### src/rtl/period_averager_if.sv
// Sample-in / average-out bundle for period_averager.
// The slave modport is the averager; the master modport is its environment.
interface period_averager_if;
    logic       new_data;
    logic [7:0] din;
    logic       avg_ready;
    logic       avg_valid;
    logic [7:0] avg;
    logic       locked;
    logic       out_of_range;
    logic       overflow;

    modport master (
        output new_data, din, avg_ready,
        input  avg_valid, avg, locked, out_of_range, overflow
    );

    modport slave (
        input  new_data, din, avg_ready,
        output avg_valid, avg, locked, out_of_range, overflow
    );
endinterface

### src/rtl/period_averager.sv
// Sliding-window average over the last 2**DEPTH_LOG2 in-range period samples, with valid/ready output.
// Optional feature macro PERIOD_AVG_ROUND_EN: round half up instead of truncating.
module period_averager #(
    parameter int unsigned DEPTH_LOG2 = 2,
    parameter logic [7:0]  LO_LIMIT   = 8'd4,
    parameter logic [7:0]  HI_LIMIT   = 8'd250
) (
    input logic              clk,
    input logic              reset,
    period_averager_if.slave bus
);
    localparam int unsigned N     = 1 << DEPTH_LOG2;
    localparam int unsigned SUM_W = 8 + DEPTH_LOG2;

    typedef enum logic {FILL, RUN} state_e;

    state_e                 state_q;
    logic [7:0]             win_q [N];
    logic [DEPTH_LOG2-1:0]  wr_ptr_q;
    logic [DEPTH_LOG2-1:0]  count_q;
    logic [SUM_W-1:0]       sum_q;
    logic [SUM_W-1:0]       sum_d;
    logic [7:0]             avg_q;
    logic [7:0]             avg_d;
    logic                   avg_valid_q;
    logic                   locked_q;
    logic                   oor_q;
    logic                   ovf_q;
    logic                   accept;
    logic                   reject;
    logic                   last_fill;
    logic                   produce;

    // In RUN the oldest entry sits at wr_ptr and is swapped out of the sum.
    always_comb begin
        accept    = bus.new_data && (bus.din >= LO_LIMIT) && (bus.din <= HI_LIMIT);
        reject    = bus.new_data && !accept;
        last_fill = &count_q;
        produce   = accept && ((state_q == RUN) || last_fill);
        if (state_q == RUN)
            sum_d = sum_q + SUM_W'(bus.din) - SUM_W'(win_q[wr_ptr_q]);
        else
            sum_d = sum_q + SUM_W'(bus.din);
    end

`ifdef PERIOD_AVG_ROUND_EN
    localparam int unsigned RND_W = SUM_W + 1;
    logic [RND_W-1:0] sum_rnd;

    always_comb begin
        sum_rnd = {1'b0, sum_d} + RND_W'(N / 2);
        avg_d   = 8'(sum_rnd >> DEPTH_LOG2);
    end
`else
    always_comb begin
        avg_d = 8'(sum_d >> DEPTH_LOG2);
    end
`endif

    always_ff @(posedge clk or negedge reset) begin
        if (!reset) begin
            state_q     <= FILL;
            wr_ptr_q    <= '0;
            count_q     <= '0;
            sum_q       <= '0;
            avg_q       <= '0;
            avg_valid_q <= 1'b0;
            locked_q    <= 1'b0;
            oor_q       <= 1'b0;
            ovf_q       <= 1'b0;
            for (int i = 0; i < N; i++) win_q[i] <= '0;
        end else begin
            oor_q <= reject;

            // A rejected sample restarts the fill; the stale window is never read in FILL.
            if (reject) begin
                state_q  <= FILL;
                locked_q <= 1'b0;
                sum_q    <= '0;
                count_q  <= '0;
                wr_ptr_q <= '0;
            end else if (accept) begin
                win_q[wr_ptr_q] <= bus.din;
                sum_q           <= sum_d;
                wr_ptr_q        <= wr_ptr_q + 1'b1;
                if (state_q == FILL) begin
                    count_q <= count_q + 1'b1;
                    if (last_fill) begin
                        state_q  <= RUN;
                        locked_q <= 1'b1;
                    end
                end
            end

            // A result landing on an unconsumed one replaces it and flags the loss.
            if (produce) begin
                avg_q       <= avg_d;
                avg_valid_q <= 1'b1;
                ovf_q       <= avg_valid_q && !bus.avg_ready;
            end else begin
                ovf_q <= 1'b0;
                if (avg_valid_q && bus.avg_ready) avg_valid_q <= 1'b0;
            end
        end
    end

    assign bus.avg          = avg_q;
    assign bus.avg_valid    = avg_valid_q;
    assign bus.locked       = locked_q;
    assign bus.out_of_range = oor_q;
    assign bus.overflow     = ovf_q;
endmodule
### src/flat_wrapper.sv
// flat-port wrapper written by rule: the top's interface ports become plain ports
module period_averager_flat 
#(
    parameter int unsigned DEPTH_LOG2 = 2,
    parameter logic [7:0]  LO_LIMIT   = 8'd4,
    parameter logic [7:0]  HI_LIMIT   = 8'd250
)
  (clk, reset, bus_new_data, bus_din, bus_avg_ready, bus_avg_valid, bus_avg, bus_locked, bus_out_of_range, bus_overflow);
  period_averager_if bus_i ();
  input logic clk;
  input logic reset;
  input wire logic [$bits(bus_i.new_data)-1:0] bus_new_data;
  input wire logic [$bits(bus_i.din)-1:0] bus_din;
  input wire logic [$bits(bus_i.avg_ready)-1:0] bus_avg_ready;
  output wire logic [$bits(bus_i.avg_valid)-1:0] bus_avg_valid;
  output wire logic [$bits(bus_i.avg)-1:0] bus_avg;
  output wire logic [$bits(bus_i.locked)-1:0] bus_locked;
  output wire logic [$bits(bus_i.out_of_range)-1:0] bus_out_of_range;
  output wire logic [$bits(bus_i.overflow)-1:0] bus_overflow;
  assign bus_i.new_data = bus_new_data;
  assign bus_i.din = bus_din;
  assign bus_i.avg_ready = bus_avg_ready;
  assign bus_avg_valid = bus_i.avg_valid;
  assign bus_avg = bus_i.avg;
  assign bus_locked = bus_i.locked;
  assign bus_out_of_range = bus_i.out_of_range;
  assign bus_overflow = bus_i.overflow;
  period_averager #(.DEPTH_LOG2(DEPTH_LOG2), .LO_LIMIT(LO_LIMIT), .HI_LIMIT(HI_LIMIT)) u_core (.clk(clk), .reset(reset), .bus(bus_i));
endmodule
### config.mk
export PLATFORM = asap7
export DESIGN_NAME = period_averager_flat
export DESIGN_NICKNAME = d
export VERILOG_FILES = /design/src/rtl/period_averager_if.sv /design/src/rtl/period_averager.sv /design/src/flat_wrapper.sv
export SDC_FILE = /design/constraint.sdc
export NUM_CORES = 1
export LEC_CHECK = 0
export BUFFER_PORTS_ARGS = -buffer_cell BUFx2_ASAP7_75t_R
export CORE_UTILIZATION = 55
export CORNER = TC
export DETAILED_ROUTE_END_ITERATION = 8
export PLACE_DENSITY = 0.8
export SLEW_MARGIN = 40
export SYNTH_ARGS = -nofsm -noshare
export SYNTH_HDL_FRONTEND = slang
export SYNTH_SLANG_ARGS = --single-unit
### constraint.sdc
# times in ps, capacitances in fF
create_clock -name clk -period 560 [get_ports clk]
set_clock_uncertainty 20 [all_clocks]
set_input_delay 56 -clock clk [delete_from_list [all_inputs] [get_ports clk]]
set_output_delay 56 -clock clk [all_outputs]
set_load 1 [all_outputs]
==> results of run 1 <==
-- routing by layer --
layer | vias up | part of all wire, % | track usage (%)
M5 | 0 | 2.1 | 2.21
M7 | - | 0 | 0
M4 | 40 | 9.5 | 2.43
M1 | 1587 | - | -
M3 | 260 | 55 | 20.5
M2 | 2405 | 33 | 20.5
M6 | 0 | 0 | 0
-- cell type report --
type	count	area share, %
tie	59	3.79
timing repair buffer	58	7.51
multi-input combinational	289	46.3
tap	74	3.17
clock inverter	2	0.235
sequential	59	32.8
inverter	57	3.90
clock buffer	14	2.23
-- report_power, final --
group	internal, mW	switching [mW]
registers	0.205	0.0504
logic	0.285	0.271
clock network	0.0475	0.0488
total	0.538	0.371
-- flip-flops by register name (all words and copies together), names as in the netlist --
name                     flops
u_core.bus.out_of_range      1
u_core.wr_ptr_q              2
u_core.win_q                32
u_core.bus.avg_valid         1
u_core.bus.locked            1
u_core.count_q               2
u_core.bus.overflow          1
u_core.state_q               1
u_core.sum_q                10
u_core.bus.avg               8
-- logic make-up (layout without fill, tap and decap cells) --
kind of cell / count (synthesis) / after routing
simple gates: 129 / 129
xor+xnor: 16 / 16
fa+ha+maj: 10 / 10
other cells: 1 / 59
flops: 59 / 59
buf+inv: 81 / 131
compound gates: 134 / 134
-- cells in the mapped netlist, drive strengths merged (3+ instances only) --
cell	count	area share (%)
DFFASRHQN	59	38
INV	57	4.5
NAND2	45	6.8
AO21	42	6.3
NOR2	32	4.8
OA21	25	4.4
BUF	24	3.2
AND2	21	3.2
OA211	17	3.4
OR3	14	2.1
XNOR2	14	3.9
OAI21	11	2.2
AND3	9	1.3
AOI21	7	1.4
AO221	6	1.5
OAI22	6	1.5
FA	5	1.7
MAJ	5	1.1
AO31	4	1.6
AOI22	3	0.75
OR4	3	0.52
-- worst max-delay path by stage --
stage / from / slack, ps / endpoint / depth (start not counted)
after floorplan: u_core.wr_ptr_q[1] / -1 / u_core.bus.avg[6] / 18
after global placement: bus_din[0] / -8 / u_core.bus.avg[6] / 14
after detailed placement: u_core.sum_q[2] / -23 / u_core.sum_q[9] / 13
after CTS: u_core.sum_q[0] / 11 / u_core.bus.avg[6] / 15
after global routing: u_core.sum_q[0] / -1 / u_core.bus.avg[6] / 15
final: u_core.sum_q[0] / 13 / u_core.bus.avg[6] / 15
-- worst max-delay path: stages (launching register included) --
cell and delay (ps):
DFFASRHQNx1 66, INVx1 14, AND2x2 27, FAx1 54, BUFx3 27, FAx1 24
INVx1 20, FAx1 44, FAx1 34, INVx1 18, AO31x2 27, AO33x2 37
AOI22x1 26, OA21x2 32, OA211x2 34, AO221x2 37
-- metrics by stage --
stage	worst slack [ps]	cells	util [%]	power, mW
4_1_cts	10.8	600	65.1	0.895
3_3_place_gp	-7.82	576	62.8	0.779
2_1_floorplan	-1.18	488	-	0.727
5_1_grt	-1.31	612	66.4	0.941
6_report	12.8	612	66.4	0.908
3_5_place_dp	-23.1	576	62.8	0.788
-- what timing repair did --
action                                  in CTS  in global routing
setup buffers                                4                  3
hold buffers                                 4                  7
endpoints found under the hold margin        6                 65
endpoints found under the setup margin       4                  3
gates cloned                                 0                  0
pin swaps                                    2                  2
==> impl_metrics.tcl, run 1 <==
set metrics [dict create \
    synth_comb_area_leader "compound AO/OA/AOI/OAI gates" \
    r2r_setup_slack_ps 13 \
    cts_htree_levels 3 \
    max-vdd-ir-drop_mv 4.88 \
    yosysWarningCount 1 \
    die-area_um2 152 \
    clk_pin_slew_ps 33 \
    multi_input_area_um2 31.6 \
    first_iter_violations 124 \
    grt_pass1_vias 3964 \
    cp.required_ps 599 \
    dp_hpwl_um 800 \
    fill_cells 526 \
    wl_m2_um 374 \
    whs_ps 6.49 \
    fin_nets 550 \
    critPathMaxFanout 5 \
    drive_gt1_share_pct 33.1 \
    antennaDiodeCount 0 \
    wl_mm 1.12 \
    die_h_um 12.3 \
    layout_common_cells "DFFASRHQNx1, TIEHIx1, INVx1, NAND2x1, BUFx2" \
    viasPerCell 7.01 \
    synth_cells 430 \
    drtAntennaViolNets 0 \
    rr_worst_depth 15 \
    place_area_um2 64.4 \
    first_pass_iters 4 \
    cts_resized 0 \
    synth-simple-area-share_pct 19.8 \
    fmax_mhz 1830 \
    endpoint_kind "register" \
    vias 4292 \
    r2r_start "u_core.sum_q[0]" \
    arrival_ps 586 \
    initial_core_util_pct 57.1 \
    synth_compound_area_share_pct 26.8 \
    grt_pass1_wl_mm 1.85 \
    slew_headroom_pct 48.8 \
    core_region_area_um2 102 \
    holdPathStages 2 \
    wl_per_cell_um 1.83 \
    syn2layout_area_growth_pct 16.4 \
    crit_type "reg2reg" \
    ios 24 \
    die_x_um 12.3 \
    synth_cell_types 46 \
    ys_ff_latch 59 \
    hold-path-endpoint "u_core.sum_q[4]" \
    synthArstFlopShare_pct 100 \
    clock_latency_ps 64 \
    synthFlopType "DFFASRHQNx1" \
    cts_root_buffer "BUFx2" \
    maxCapViolations 0 \
    max_slew.worst_pin.slew_ps 164 \
    cp-start-kind "register" \
    synth_xor_area_share_pct 4.44 \
    hold_viol 0 \
    min_from "bus_new_data" \
    rows 37 \
    p_per_area_nw_per_um2 13300 \
    cts_sinks 59 \
    cts_tree "built" \
    worst_r2r_endpoint "u_core.bus.avg[6]" \
    wl_m3_um 616 \
    period_needed_ps 547 \
    p_leak_nw 44.0 \
    grt_overflow_total 0 \
    io_buffers 23 \
    grt_max_degree 60 \
    ff_latch_area_um2 22.4 \
    hold_class "in2reg" \
    final.setup.tns_ps 0 \
    finalInstanceArea_um2 68.1 \
    outcome "finished, final reports clean" \
    track_usage_pct 9.40 \
    gp_congestion 0.555 \
    syn_avg_cell_area_um2 0.136 \
    min_period_over_period_pct 97.7 \
    setup_violations 0 \
    cts_made_buffers 9 \
    wl_m4_um 107 \
    ctsLongestPathBuffers 2 \
    drc_errors 0 \
    synth-seq-area-share_pct 38.2 \
    drv_slew 0 \
    synth_fa_ha_area_share_pct 2.87 \
    netlist_area_um2 58.5 \
]
No activity file was read; power rests on OpenSTA's default activity.
==> inputs of run 2 (changes only) <==
- ABC_AREA: default -> 1
==> impl_metrics.tcl, run 2 <==
set metrics [dict create \
    grt_pass1_vias 3512 \
    initial_core_util_pct 56.3 \
    drc_errors 0 \
    rr_worst_depth 15 \
    finalInstanceArea_um2 65.0 \
    min_period_over_period_pct 96.1 \
    largest_reg_flops 32 \
    synth-simple-area-share_pct 20.8 \
    arrival_ps 572 \
    drtAntennaViolNets 0 \
    gp_congestion 0.574 \
    track_usage_pct 8.37 \
    dp_hpwl_um 725 \
    syn2layout_area_growth_pct 14.4 \
    antennaDiodeCount 0 \
    busiest_layer "M2" \
    holdPathStages 4 \
    r2r_setup_slack_ps 22 \
    ys_ff_latch 59 \
    cts_tree "built" \
    synthTopCellsByArea "DFFASRHQNx1, NOR2x1, AO21x1, INVx1, OAI21x1" \
    cts_made_buffers 9 \
    use_m3_pct 17.4 \
    regMostFlops "u_core.win_q" \
    grt_overflow_total 0 \
    hold_viol 0 \
    fill_cells 542 \
    rows 37 \
    io_buffers 23 \
    cts_sinks 59 \
    final.setup.tns_ps 0 \
    synth_xor_area_share_pct 4.34 \
    ios 24 \
    worst_r2r_endpoint "u_core.bus.avg[7]" \
    synth_area_leader_cell "DFFASRHQNx1" \
    outcome "finished, final reports clean" \
    hold-path-endpoint "u_core.bus.overflow" \
    synthFlopType "DFFASRHQNx1" \
    crit_path_max_incr_delay_ps 95 \
    ctsLongestPathBuffers 2 \
    synth_comb_area_leader "compound AO/OA/AOI/OAI gates" \
    fmax_mhz 1860 \
    synth_fa_ha_area_share_pct 2.03 \
    max-vdd-ir-drop_mv 5.33 \
    wl_m2_um 359 \
    synth_cells 436 \
    crit_chain "INVx2 -> NOR2x1 -> AO221x1 -> AND2x2 -> FAx1 -> INVx1 -> FAx1 -> FAx1 -> MAJx2 -> OAI21x1 -> INVx1 -> OAI21x1 -> OAI21x1 -> NAND2x1 -> AOI21x1" \
    syn_avg_cell_area_um2 0.130 \
    min_from "bus_avg_ready" \
    layout_common_cells "INVx1, NOR2x1, DFFASRHQNx1, TIEHIx1, AO21x1" \
    wl_per_cell_um 1.56 \
    synth_compound_area_share_pct 23.5 \
    yosysWarningCount 1 \
    crit_buf_inv 3 \
    die_h_um 12.2 \
    synth_cell_types 39 \
    layout_commonest_cell "INVx1" \
    cp-start-kind "register" \
    hold_class "in2reg" \
    fin_nets 545 \
    first_pass_iters 3 \
    wl_m4_um 78 \
    maxCapViolations 0 \
    wl_m3_um 484 \
    p_per_area_nw_per_um2 13800 \
    synth_top_area_share_pct 39.4 \
    die_x_um 12.2 \
    cts_root_buffer "BUFx2" \
    globalRoutem4Util_pct 1.64 \
    max_slew.worst_pin.slew_ps 115 \
    clock_latency_ps 64 \
    r2r_start "u_core.wr_ptr_q[1]" \
    vias 3712 \
    first_iter_violations 63 \
    synth-seq-area-share_pct 39.4 \
    cp_slowest_cell "DFFASRHQNx1" \
    rsz0062_at_grt "no" \
    critPathMaxFanout 7 \
    clk_pin_slew_ps 32 \
    grt_max_degree 60 \
    crit_type "reg2reg" \
    period_needed_ps 538 \
    grt_use_m2_pct 19.0 \
    crit_family "adder cells" \
    yosysMostFrequentCell "INVx1" \
    cts_htree_levels 3 \
    die-area_um2 148 \
    cp.required_ps 594 \
    drive_gt1_share_pct 20.3 \
    viasPerCell 6.12 \
    netlist_area_um2 56.8 \
    slew_headroom_pct 64.2 \
    drv_slew 0 \
    grt_pass1_wl_mm 1.59 \
    p_leak_nw 39.1 \
    place_area_um2 62.1 \
    wl_um 945 \
    endpoint_kind "register" \
    core_region_area_um2 101 \
    synth_common_cells "INVx1, NOR2x1, DFFASRHQNx1" \
    synthArstFlopShare_pct 100 \
    setup_violations 0 \
]
==> run 2: cell count changes after synthesis, sizes merged, moves of 13 or more <==
cell   previous run  this run
AOI21             7        20
NOR2             32        64
OA211            17         0
NAND2            45        27
INV              57        90
OA21             25         7
==> run 2: timing repair <==
action	CTS	global route
resized for setup	0	0
setup buffers	0	0
endpoints found under the hold margin	19	32
hold buffers	6	5
==> run 2: worst register-to-register path, stage by stage, from the launching register on <==
cell and delay [ps]:
DFFASRHQNx1 95, INVx2 31, NOR2x1 34, AO221x1 50, AND2x2 27, FAx1 20, INVx1 20, FAx1 44
FAx1 40, MAJx2 41, OAI21x1 24, INVx1 16, OAI21x1 21, OAI21x1 14, NAND2x1 20, AOI21x1 12
==> run 2: worst max-delay path by stage <==
stage / depth (start not counted) / to / start / slack [ps]
floorplan: 14 / u_core.sum_q[8] / u_core.wr_ptr_q[1] / 53
global placement: 14 / u_core.bus.avg[6] / bus_din[0] / 28
detailed placement: 14 / u_core.bus.avg[6] / bus_din[0] / 19
CTS: 15 / u_core.bus.avg[7] / u_core.wr_ptr_q[1] / 19
global route: 15 / u_core.bus.avg[7] / u_core.wr_ptr_q[1] / 3
finish: 15 / u_core.bus.avg[7] / u_core.wr_ptr_q[1] / 22
==> run 2: layout make-up <==
class | count | area [um^2] | area share, %
clock buffers | 14 | 1.52 | 2.33
clock inverters | 2 | 0.160 | 0.247
inverters | 90 | 4.14 | 6.37
multi-input cells | 269 | 28.8 | 44.2
flip-flops and latches | 59 | 22.4 | 34.4
well taps | 74 | 2.16 | 3.32
tie cells | 59 | 2.58 | 3.97
repair buffers | 40 | 3.34 | 5.13
==> run 2: layer usage <==
layer	vias up	part of all wire, %
M1	1488	-
M2	2019	38
M3	185	51
M4	20	8.3
M5	0	2.4
M6	0	0
M7	-	0
==> run 2: through the flow <==
step | total power, mW | worst slack [ps] | hold slack, ps | std cells | util (%)
6_report | 0.897 | 21.7 | 6.47 | 607 | 64.5
5_1_grt | 0.937 | 3.40 | 0.775 | 607 | 64.5
4_1_cts | 0.899 | 19.1 | 0.951 | 600 | 63.6
3_5_place_dp | 0.806 | 19.3 | 46.3 | 578 | 61.5
3_3_place_gp | 0.797 | 28.2 | 45.9 | 578 | 61.5
2_1_floorplan | 0.752 | 52.5 | 14.8 | 494 | -
==> run 2: kinds of logic after synthesis <==
logic type	after synthesis
AO/OA/AOI/OAI	123
XOR/XNOR	15
adder cells (fa/ha/maj)	6
buffers and inverters	107
flip-flops	59
other	1
AND/OR/NAND/NOR	125
==> run 2: where the power goes <==
group,total (mW),internal (mW),switching [mW]
Clock,0.0934,0.0475,0.0459
Combinational,0.549,0.242,0.307
Sequential,0.254,0.203,0.0509
Total,0.897,0.493,0.404
